--- config.mk ---
export PLATFORM = ihp-sg13g2
export DESIGN_NAME = flag_cond_unit_flat
export DESIGN_NICKNAME = d
export VERILOG_FILES = /design/src/rtl/flag_cond_if.sv /design/src/rtl/flag_cond_unit.sv /design/src/flat_wrapper.sv
export SDC_FILE = /design/constraint.sdc
export NUM_CORES = 1
export LEC_CHECK = 0
export ABC_AREA = 1
export BUFFER_PORTS_ARGS = -buffer_cell sg13g2_buf_2
export CAP_MARGIN = 15
export CORE_AREA = 17 17 80 83
export DETAILED_ROUTE_END_ITERATION = 8
export DIE_AREA = 0 0 97 100
export PLACE_DENSITY = 0.54
export SYNTH_ARGS = -nofsm -noshare
export SYNTH_HDL_FRONTEND = slang
export SYNTH_SLANG_ARGS = --single-unit
--- constraint.sdc ---
create_clock -name clk -period 1.21 [get_ports clk]
set_clock_uncertainty 0.05 [all_clocks]
set_input_delay 0.3025 -clock clk [delete_from_list [all_inputs] [get_ports clk]]
set_output_delay 0.3025 -clock clk [all_outputs]
set_load 0.005 [all_outputs]
--- src/rtl/flag_cond_if.sv ---
// Bundle of EX-stage flag inputs, ID-stage branch inputs, pipeline controls
// and the registered flag/branch outputs of flag_cond_unit.
interface flag_cond_if;
  // EX stage ALU flags and flag-write qualifiers
  logic       zero;
  logic       negative;
  logic       carry_out;
  logic       overflow;
  logic       ex_valid;
  logic       ex_set_flags;
  // ID stage branch description
  logic       id_valid;
  logic       id_is_bcond;
  logic       id_is_cbz;
  logic [3:0] id_cond;
  logic       id_reg_zero;
  // pipeline control
  logic       stall;
  logic       flush;
  // results
  logic [3:0] flags_q;
  logic       br_valid;
  logic       br_taken;

  // pipeline side: drives the stage inputs, observes the results
  modport master (
    output zero, negative, carry_out, overflow, ex_valid, ex_set_flags,
    output id_valid, id_is_bcond, id_is_cbz, id_cond, id_reg_zero,
    output stall, flush,
    input  flags_q, br_valid, br_taken
  );

  // flag/condition unit side
  modport slave (
    input  zero, negative, carry_out, overflow, ex_valid, ex_set_flags,
    input  id_valid, id_is_bcond, id_is_cbz, id_cond, id_reg_zero,
    input  stall, flush,
    output flags_q, br_valid, br_taken
  );
endinterface

--- src/rtl/flag_cond_unit.sv ---
// NZCV flag register with EX->ID forwarding and a one-cycle registered
// branch resolver for B.cond and CBZ.
module flag_cond_unit (
  input  logic        clk,
  input  logic        reset_n,
  flag_cond_if.slave  bus
);

  typedef enum logic {IDLE = 1'b0, RESOLVED = 1'b1} dec_state_t;

  logic [3:0] flags_r;
  logic [3:0] alu_nzcv;
  logic [3:0] eff;
  logic       ex_setter;
  logic       flag_we;
  logic       cond_true;
  logic       accept;
  logic       taken;
  dec_state_t state;
  logic       br_valid_r;
  logic       br_taken_r;

  // flags travel as {N,Z,C,V} everywhere
  assign alu_nzcv  = {bus.negative, bus.zero, bus.carry_out, bus.overflow};
  assign ex_setter = bus.ex_valid & bus.ex_set_flags;
  // flush only kills ID; a stall holds EX so the write waits with it
  assign flag_we   = ex_setter & ~bus.stall;
  // forward the setter's flags so a B.cond right behind it needs no bubble,
  // even while stalled, since acceptance is blocked then anyway
  assign eff       = ex_setter ? alu_nzcv : flags_r;

  // condition-code evaluation on the effective flags
  always_comb begin
    cond_true = 1'b0;
    unique case (bus.id_cond)
      4'b0000: cond_true =  eff[2];                          // EQ
      4'b0001: cond_true = ~eff[2];                          // NE
      4'b0010: cond_true =  eff[1];                          // HS
      4'b0011: cond_true = ~eff[1];                          // LO
      4'b0100: cond_true =  eff[3];                          // MI
      4'b0101: cond_true = ~eff[3];                          // PL
      4'b0110: cond_true =  eff[0];                          // VS
      4'b0111: cond_true = ~eff[0];                          // VC
      4'b1000: cond_true =  eff[1] & ~eff[2];                // HI
      4'b1001: cond_true = ~(eff[1] & ~eff[2]);              // LS
      4'b1010: cond_true =  (eff[3] == eff[0]);              // GE
      4'b1011: cond_true =  (eff[3] != eff[0]);              // LT
      4'b1100: cond_true = ~eff[2] & (eff[3] == eff[0]);     // GT
      4'b1101: cond_true = ~(~eff[2] & (eff[3] == eff[0]));  // LE
      default: cond_true = 1'b1;                             // AL / NV
    endcase
  end

  // CBZ wins when both decode bits are set; it ignores the flags entirely
  assign accept = bus.id_valid & (bus.id_is_bcond | bus.id_is_cbz) &
                  ~bus.stall & ~bus.flush;
  assign taken  = bus.id_is_cbz ? bus.id_reg_zero : cond_true;

  // architectural NZCV register
  always_ff @(posedge clk or negedge reset_n) begin
    if (!reset_n)     flags_r <= 4'b0000;
    else if (flag_we) flags_r <= alu_nzcv;
  end

  // decision FSM: RESOLVED marks a fresh decision, br_taken holds otherwise
  always_ff @(posedge clk or negedge reset_n) begin
    if (!reset_n) begin
      state      <= IDLE;
      br_valid_r <= 1'b0;
      br_taken_r <= 1'b0;
    end else begin
      unique case (state)
        IDLE: begin
          if (accept) begin
            state      <= RESOLVED;
            br_valid_r <= 1'b1;
            br_taken_r <= taken;
          end else begin
            br_valid_r <= 1'b0;
          end
        end
        RESOLVED: begin
          if (accept) begin
            state      <= RESOLVED;
            br_valid_r <= 1'b1;
            br_taken_r <= taken;
          end else begin
            state      <= IDLE;
            br_valid_r <= 1'b0;
          end
        end
        default: begin
          state      <= IDLE;
          br_valid_r <= 1'b0;
        end
      endcase
    end
  end

  assign bus.flags_q  = flags_r;
  assign bus.br_valid = br_valid_r;
  assign bus.br_taken = br_taken_r;

endmodule

--- src/flat_wrapper.sv ---
// flat-port wrapper written by rule: the top's interface ports become plain ports
module flag_cond_unit_flat 
  (clk, reset_n, bus_zero, bus_negative, bus_carry_out, bus_overflow, bus_ex_valid, bus_ex_set_flags, bus_id_valid, bus_id_is_bcond, bus_id_is_cbz, bus_id_cond, bus_id_reg_zero, bus_stall, bus_flush, bus_flags_q, bus_br_valid, bus_br_taken);
  flag_cond_if bus_i ();
  input  logic clk;
  input  logic reset_n;
  input wire logic [$bits(bus_i.zero)-1:0] bus_zero;
  input wire logic [$bits(bus_i.negative)-1:0] bus_negative;
  input wire logic [$bits(bus_i.carry_out)-1:0] bus_carry_out;
  input wire logic [$bits(bus_i.overflow)-1:0] bus_overflow;
  input wire logic [$bits(bus_i.ex_valid)-1:0] bus_ex_valid;
  input wire logic [$bits(bus_i.ex_set_flags)-1:0] bus_ex_set_flags;
  input wire logic [$bits(bus_i.id_valid)-1:0] bus_id_valid;
  input wire logic [$bits(bus_i.id_is_bcond)-1:0] bus_id_is_bcond;
  input wire logic [$bits(bus_i.id_is_cbz)-1:0] bus_id_is_cbz;
  input wire logic [$bits(bus_i.id_cond)-1:0] bus_id_cond;
  input wire logic [$bits(bus_i.id_reg_zero)-1:0] bus_id_reg_zero;
  input wire logic [$bits(bus_i.stall)-1:0] bus_stall;
  input wire logic [$bits(bus_i.flush)-1:0] bus_flush;
  output wire logic [$bits(bus_i.flags_q)-1:0] bus_flags_q;
  output wire logic [$bits(bus_i.br_valid)-1:0] bus_br_valid;
  output wire logic [$bits(bus_i.br_taken)-1:0] bus_br_taken;
  assign bus_i.zero = bus_zero;
  assign bus_i.negative = bus_negative;
  assign bus_i.carry_out = bus_carry_out;
  assign bus_i.overflow = bus_overflow;
  assign bus_i.ex_valid = bus_ex_valid;
  assign bus_i.ex_set_flags = bus_ex_set_flags;
  assign bus_i.id_valid = bus_id_valid;
  assign bus_i.id_is_bcond = bus_id_is_bcond;
  assign bus_i.id_is_cbz = bus_id_is_cbz;
  assign bus_i.id_cond = bus_id_cond;
  assign bus_i.id_reg_zero = bus_id_reg_zero;
  assign bus_i.stall = bus_stall;
  assign bus_i.flush = bus_flush;
  assign bus_flags_q = bus_i.flags_q;
  assign bus_br_valid = bus_i.br_valid;
  assign bus_br_taken = bus_i.br_taken;
  flag_cond_unit u_core (.clk(clk), .reset_n(reset_n), .bus(bus_i));
endmodule
==> summary.md, run 1 <==
| Metric | Value |
|---|---|
| Pre-CTS WS | -68.4 ps |
| PnR worst setup slack | 79.3 ps |
| Global-route wire length before repair | 3.65 mm |
| N_taps | 0 |
| Core ar. | 3770 um2 |
| Status | finished clean |
| Dpl hpwl | 1.89 mm |
| Sequential Area | 294 um2 |
| CP cell instances | buf_16 > nand2_2 > inv_2 > nand2_2 > nand2_2 > nand2_2 > nand2_2 > nand3_1 > nand2_1 > nor2_2 > nor2_2 > nand2_2 > nand2_2 > nand2_2 > nand2_1 |
| Initial antenna violation count | 0 |
| Max_cap viols | 0 |
| DIE AREA | 9700 um2 |
| Max-slew violations | 0 |
| Ys Warns | 1 |
| Drt drc | 0 |
| Via count | 575 |
| Hold_ws | 243 ps |
| Grt ovf | 0 |
| Number of global-route vias before repair | 663 |
| CTS buffer count | 3 |
| Tot Pwr | 595 uW |
| CTS root buf | buf_2 |
| CP Buf/Inv Count | 2 |
| Post-Syn Instances | 82 |
| Area of the multi-input gates | 610 um2 |
| I/O pin total | 24 |
| Slowest-stage cell, CP | nand2_2 |
| Routed length on Metal2 | 1.16 mm |
| Simple logic cell fraction of the synthesized area | 53.6% |
| Post-synthesis compound-gate area fraction | 3.88% |
| Highest metal used | Metal3 |
| Distinct cell type count after synthesis | 16 |
| #FFs+latches synth | 6 |
| CP arrival | 1110 ps |
| Layout area overhead | 39.6% |
| Metal3 routed WL | 1.08 mm |
| FMAX | 884 MHz |
| Final hold violation count | 0 |
| Clock latency on the worst-skew pair | 140 ps |
| CTS HTree Levels | 1 |
| Wire length per cell | 19.6 um |
| GRT Overall Usage | 3.45% |
| Critical Path RT | 1190 ps |
| Largest family of logic cells by synthesized area | simple AND/OR/NAND/NOR gates |
| Final ANT Viol Nets | 0 |
| TritonCTS clock tree | done |
| CP max FO | 7 |
| CP Capture Type | flip-flop |
| Worst ir drop on vdd | 9.18 mV |
| Crit-path leading delay family | simple AND/OR/NAND/NOR gates |
| TNS Setup | 0 ps |
| Mapped Area | 934 um2 |
| Hold Crit Class | flip-flop to flip-flop |
| Mux share of post-synthesis cell area | 3.88% |
| RSZ-0062 raised after global routing | yes |
| Pin count of the biggest net entering global routing | 8 |
| Fraction of layout cells with a size suffix above 1 | 43.0% |
| Input/output buffers | 23 |
| Static Leak | 158 nW |
| Design area | 1300 um2 |
| Slew @ Worst Pin | 170 ps |
| Starting DRT DRC Count | 28 |
| Final setup fails | 0 |
| Placed Instance Area | 1190 um2 |
| Fillcell total | 271 |
| PwrDens | 456 nW/um2 |
| Routed WL | 2.24 mm |
| # rows | 16 |
| Max-fanout violation count | 0 |
| Worst slew margin | 93.2% |
| NumNets Final | 134 |
| Mapped Avg Cell Area | 11.4 um2 |
| Critical path's largest stage delay | 110 ps |
| Clock tree buffer depth | 2 |
| Clk sinks | 6 |
| Sequential area share after synthesis | 31.5% |
| Final min period | 1130 ps |
| Crit path kind | input pin to flip-flop |
| Final period util | 93.4% |
| DR pass1 iterations | 4 |
| Die Height | 100 um |
| Syn nets | 100 |
| Vias/cell | 5.04 |
| XOR/XNOR share of the synthesized area | 0% |
| Critical Path Most Common Cell | nand2_2 |
| Starting Density | 24.8% |
| Clk pin slew, worst setup/hold paths | 40 ps |
| # diodes | 0 |
| Element type at the critical path start | input pin |
| GPL Wtd Cong | 0.526 |
| Routed wl Metal4 | 0 um |
| Die Wd | 97 um |
==> what timing repair did <==
action	CTS	global route
setup endpoints to repair	0	1
hold buffers	0	0
hold endpoints to repair	0	0
gates resized for setup	0	13
setup buffers	0	0
==> flip-flops by register name, summed over array words and instances, names as in the netlist <==
signal and flops:
u_core.bus.flags_q 4, u_core.state 1, u_core.bus.br_taken 1
==> synthesized netlist by cell type, drive strengths merged <==
cell	n	share of area (%)
mux2	2	3.9
a21oi	2	1.9
nand3	15	15
nor3	1	0.97
o21ai	2	1.9
nor2b	2	2.3
and2	2	1.9
nand2b	2	3.1
dfrbpq	6	31
nor2	4	3.5
inv	12	7.2
nand2	32	27
==> stage by stage <==
stage          std cells  utilization [%]
6_report             114             34.6
2_1_floorplan         82                -
3_3_place_gp         111             31.5
4_1_cts              114             32.3
5_1_grt              114             34.6
3_5_place_dp         111             31.5
==> final timing paths <==
check / startpoint / to / slack, ps / cells after the start
max: bus_ex_valid / u_core.bus.br_taken / 80 / 15
min in group asynchronous: reset_n / u_core.bus.flags_q[3] / 350 / 1
max in group asynchronous: reset_n / u_core.bus.flags_q[1] / 740 / 1
min reg2reg: u_core.bus.br_taken / u_core.bus.br_taken / 240 / 2
min: u_core.bus.br_taken / u_core.bus.br_taken / 240 / 2
max reg2reg: u_core.bus.flags_q[0] / u_core.bus.br_taken / 150 / 11
==> layout make-up <==
cell class	instances	area share, %
multi-input cells	64	46.7
repair buffers	29	23.5
flip-flops and latches	6	22.5
inverters	12	5.15
clock buffers	3	2.09
==> power breakdown <==
part / internal [mW] / switching (mW) / total, mW
registers: 0.305 / 0.0157 / 0.321
logic: 0.0944 / 0.0869 / 0.181
clock network: 0.0486 / 0.0439 / 0.0927
total: 0.448 / 0.147 / 0.595
==> placed cells by master (no fill, tap or decap), drive strengths merged <==
cell / instances
a21oi: 2
nor2: 4
nor3: 1
mux2: 2
nor2b: 2
and2: 2
o21ai: 2
buf: 32
nand2: 32
nand3: 15
dfrbpq: 6
nand2b: 2
inv: 12
==> cells by family after synthesis <==
kind of cell	count (synthesis)
simple gates	58
buf+inv	12
flops	6
compound gates	4
mux	2
==> layer usage <==
layer | GRT usage, % | vias up
Metal5 | 0 | -
Metal2 | 7.78 | 247
Metal4 | 0 | 0
Metal3 | 6.23 | 0
Metal1 | - | 328
==> tightest hold or removal path, stage by stage, from the launching register on <==
cell and delay (ps):
dfrbpq_1 180, nand2_1 40, nand2_1 40
No activity file was read; power rests on OpenSTA's default activity.
==> run 2, diff against run 1 <==
Settings changed: MAX_ROUTING_LAYER set to Metal4.
==> summary.md, run 2 (synthesis gave the netlist of run 1 again) <==
| Metric | Value |
|---|---|
| Status | finished clean |
| Wire length per cell | 19.6 um |
| Hold Path Origin | u_core.bus.br_taken |
| PostCTS Resize Cnt | 0 |
| Input/output buffers | 23 |
| DIE AREA | 9700 um2 |
| Most frequent cells in the layout | buf_2, nand2_1, nand3_1 |
| CP max FO | 7 |
| R2R Path End | u_core.bus.br_taken |
| DR pass1 iterations | 4 |
| CP arrival | 1110 ps |
| Tot Pwr | 596 uW |
| Fraction of layout cells with a size suffix above 1 | 43.0% |
| Clk sinks | 6 |
| Via count | 594 |
| Die Wd | 97 um |
| Static Leak | 158 nW |
| Reg2reg setup slack | 150 ps |
| Clk pin slew, worst setup/hold paths | 40 ps |
| Worst ir drop on vdd | 9.17 mV |
| Final setup fails | 0 |
| Critical R2R Launch | u_core.bus.flags_q[0] |
| RSZ-0062 raised after global routing | yes |
| Element type at the critical path start | input pin |
| NumNets Final | 134 |
| Slew @ Worst Pin | 175 ps |
| Hold buffer count at cts | 0 |
| CTS HTree Levels | 1 |
| N_taps | 0 |
| Max reg flops | 4 |
| Global-route wire length before repair | 3.65 mm |
| FMAX | 881 MHz |
| Initial antenna violation count | 0 |
| CP Capture Type | flip-flop |
| Final min period | 1140 ps |
| Final period util | 93.8% |
| Dpl hpwl | 1.89 mm |
| Drt drc | 0 |
| PnR worst setup slack | 74.6 ps |
| Metal3 routed WL | 1.08 mm |
| Layout area overhead | 39.6% |
| Pin count of the biggest net entering global routing | 8 |
| Routed wl Metal4 | 32 um |
| Grt ovf | 0 |
| TNS Setup | 0 ps |
| Routed WL | 2.24 mm |
| PwrDens | 457 nW/um2 |
| Clock tree buffer depth | 2 |
| Critical Path RT | 1190 ps |
| Max_cap viols | 0 |
| Post-CTS setup buffers | 0 |
| Clock latency on the worst-skew pair | 140 ps |
| GPL Wtd Cong | 0.661 |
| Final hold violation count | 0 |
| TritonCTS clock tree | done |
| Most common cell after layout, fill and taps aside | buf_2 |
| CTS buffer count | 3 |
| Routed length on Metal2 | 1.12 mm |
| Max-slew violations | 0 |
| Starting DRT DRC Count | 32 |
| Crit path kind | input pin to flip-flop |
| R2r worst-path depth | 11 |
| Hold path depth | 2 |
| CTS root buf | buf_2 |
| Die Height | 100 um |
| Pre-CTS WS | -68.4 ps |
| Final ANT Viol Nets | 0 |
| GRT Overall Usage | 4.87% |
| Number of global-route vias before repair | 671 |
| Starting Density | 24.8% |
| I/O pin total | 24 |
| # rows | 16 |
| Hold Crit Class | flip-flop to flip-flop |
| Max-fanout violation count | 0 |
| Core ar. | 3770 um2 |
| Worst slew margin | 93.0% |
| Vias/cell | 5.21 |
| # diodes | 0 |
| Hold endpoint | u_core.bus.br_taken |
## run 2: cell counts in the layout (fill, tap and decap cells not counted)
Identical to the previous run, type by type.
## run 2: area by class of cell
type,count,area [um2]
clock buffer,3,27.2
fill,271,2470
inverter,12,67.1
multi-input combinational,64,610
sequential,6,294
timing repair buffer,29,307
## run 2: power by group
part	switching (mW)	internal [mW]
clock	0.0442	0.0487
combinational	0.0875	0.0944
sequential	0.0160	0.305
## run 2: per-layer routing
layer / up-vias / global-route usage [%] / part of all wire (%)
Metal5: - / - / 0
Metal4: 0 / 0 / 1.4
Metal1: 327 / - / -
Metal2: 258 / 7.88 / 50
Metal3: 9 / 6.19 / 48
## run 2: stage by stage
stage | hold WS, ps | area, um2 | cells | util, %
detailed placement | 238 | 1190 | 111 | 31.5
floorplan | 228 | 934 | 82 | -
CTS | 248 | 1220 | 114 | 32.3
global placement | 240 | 1190 | 111 | 31.5
global route | 263 | 1300 | 114 | 34.6
finish | 243 | 1300 | 114 | 34.6
## run 2: worst max-delay path, stage by stage
cell and delay [ps]:
buf_16 50, nand2_2 110, inv_2 60, nand2_2 50, nand2_2 60, nand2_2 50
nand2_2 40, nand3_1 70, nand2_1 60, nor2_2 40, nor2_2 60, nand2_2 60
nand2_2 40, nand2_2 40, nand2_1 30
## run 2: worst max path at each step
| stage | to | slack (ps) | from | cells past startpoint |
|---|---|---|---|---|
| after floorplan | u_core.bus.br_taken | 110 | bus_ex_set_flags | 12 |
| after detailed placement | u_core.bus.br_taken | -70 | bus_ex_set_flags | 14 |
| after global routing | u_core.bus.br_taken | -30 | bus_ex_valid | 15 |
| after CTS | u_core.bus.br_taken | 80 | bus_ex_set_flags | 14 |
| after global placement | u_core.bus.br_taken | -60 | bus_ex_set_flags | 15 |
| final | u_core.bus.br_taken | 70 | bus_ex_valid | 15 |
==> run 3, diff against run 2 <==
Clock period 1.21 ns to 1.4 ns, I/O delays scaled along.
==> summary.md, run 3 (synthesis gave the netlist of run 1 again) <==
| Metric | Value |
|---|---|
| Global-route wire length before repair | 3.53 mm |
| Area of the multi-input gates | 573 um2 |
| FMAX | 847 MHz |
| Routed WL | 2.08 mm |
| Vias/cell | 5.22 |
| Via count | 574 |
| TritonCTS clock tree | done |
| Final ANT Viol Nets | 0 |
| Max-slew violations | 0 |
| Routed wl Metal4 | 10 um |
| RSZ-0062 raised after global routing | no |
| Critical R2R Launch | u_core.bus.flags_q[3] |
| CTS HTree Levels | 1 |
| NumNets Final | 130 |
| Wire length per cell | 18.9 um |
| PostCTS Resize Cnt | 0 |
| Drt drc | 0 |
| Worst ir drop on vdd | 3.54 mV |
| Element type at the critical path start | input pin |
| Layout area overhead | 26.8% |
| Pin count of the biggest net entering global routing | 8 |
| TNS Setup | 0 ps |
| Dpl hpwl | 1.86 mm |
| CTS root buf | buf_2 |
| Max_cap viols | 0 |
| Critical Path RT | 1380 ps |
| Clk sinks | 6 |
| Max-fanout violation count | 0 |
| Routed length on Metal2 | 1.04 mm |
| Final hold violation count | 0 |
| # diodes | 0 |
| N_taps | 0 |
| Final period util | 84.4% |
| Static Leak | 164 nW |
| Die Height | 100 um |
| Hold Crit Class | flip-flop to flip-flop |
| Finished Core Util | 31.4% |
| CP arrival | 1160 ps |
| Die Wd | 97 um |
| CP Capture Type | flip-flop |
| I/O pin total | 24 |
| CP max FO | 4 |
| DIE AREA | 9700 um2 |
| Starting DRT DRC Count | 22 |
| Starting Density | 24.8% |
| Status | finished clean |
| R2r worst-path depth | 11 |
| Worst slew margin | 93.7% |
| Fillcell total | 274 |
| Reg2reg setup slack | 380 ps |
| Clock latency on the worst-skew pair | 140 ps |
| Metal3 routed WL | 1.02 mm |
| Final setup fails | 0 |
| GPL Wtd Cong | 0.661 |
| R2R Path End | u_core.bus.br_taken |
| # rows | 16 |
| Hold Path Origin | u_core.bus.br_taken |
| PwrDens | 415 nW/um2 |
| Crit path launch | bus_ex_set_flags |
| Sequential Area | 294 um2 |
| Initial antenna violation count | 0 |
| Core ar. | 3770 um2 |
| CTS buffer count | 3 |
| DR pass1 iterations | 2 |
| Crit path kind | input pin to flip-flop |
| GRT Overall Usage | 4.76% |
| Post-CTS setup buffers | 0 |
| Grt ovf | 0 |
| Final min period | 1180 ps |
| Input/output buffers | 23 |
| Worst setup endpoint | u_core.bus.br_taken |
| Number of global-route vias before repair | 654 |
| Clk pin slew, worst setup/hold paths | 40 ps |
| Hold buffer count at cts | 0 |
| Most frequent cells in the layout | nand2_1, buf_2, nand3_1 |
| Fraction of layout cells with a size suffix above 1 | 33.6% |
| Slew @ Worst Pin | 157 ps |
| Clock tree buffer depth | 2 |
| Max reg flops | 4 |
## run 3: through the flow
| stage | hold WS [ps] | worst slack [ps] | cells | area [um2] | total power, mW |
|---|---|---|---|---|---|
| after floorplan | 228 | 251 | 82 | 934 | 0.357 |
| final | 258 | 219 | 110 | 1180 | 0.492 |
| after detailed placement | 251 | 62.1 | 107 | 1160 | 0.418 |
| after global placement | 240 | 76.9 | 107 | 1160 | 0.416 |
| after global routing | 282 | 63.3 | 110 | 1180 | 0.529 |
| after CTS | 262 | 212 | 110 | 1180 | 0.497 |
## run 3: worst min-delay path by stage
| stage | to | cells after the start |
|---|---|---|
| 2_1_floorplan | u_core.bus.br_taken | 2 |
| 3_3_place_gp | u_core.bus.br_taken | 2 |
| 3_5_place_dp | u_core.bus.br_taken | 2 |
| 4_1_cts | u_core.bus.br_taken | 2 |
| 5_1_grt | u_core.bus.br_taken | 2 |
| 6_report | u_core.bus.br_taken | 2 |
## run 3: worst max-delay path, cell delays in order
cell     delay, ps
buf_2           70
buf_1          100
nand3_1        110
nand3_1         70
nand3_1        110
nand3_1         70
nand2_1         50
nor2b_1         90
nor2b_2         40
nand2_1         40
nand2_1         40
nand2_1         30
## run 3: area by class of cell
cell class              instances  area share, %
clock buffers                   3           2.30
flip-flops and latches          6           24.8
inverters                      12           5.67
repair buffers                 25           18.8
multi-input cells              64           48.4
## run 3: per-layer routing
metal	global-route usage, %	share of wire (%)
Metal5	-	0
Metal3	6.04	49
Metal2	7.73	50
Metal4	0	0.48
## run 3: power breakdown
| part | switching [mW] | total, mW | internal [mW] |
|---|---|---|---|
| clock | 0.0361 | 0.0782 | 0.0420 |
| sequential | 0.0131 | 0.277 | 0.264 |
| combinational | 0.0678 | 0.137 | 0.0692 |
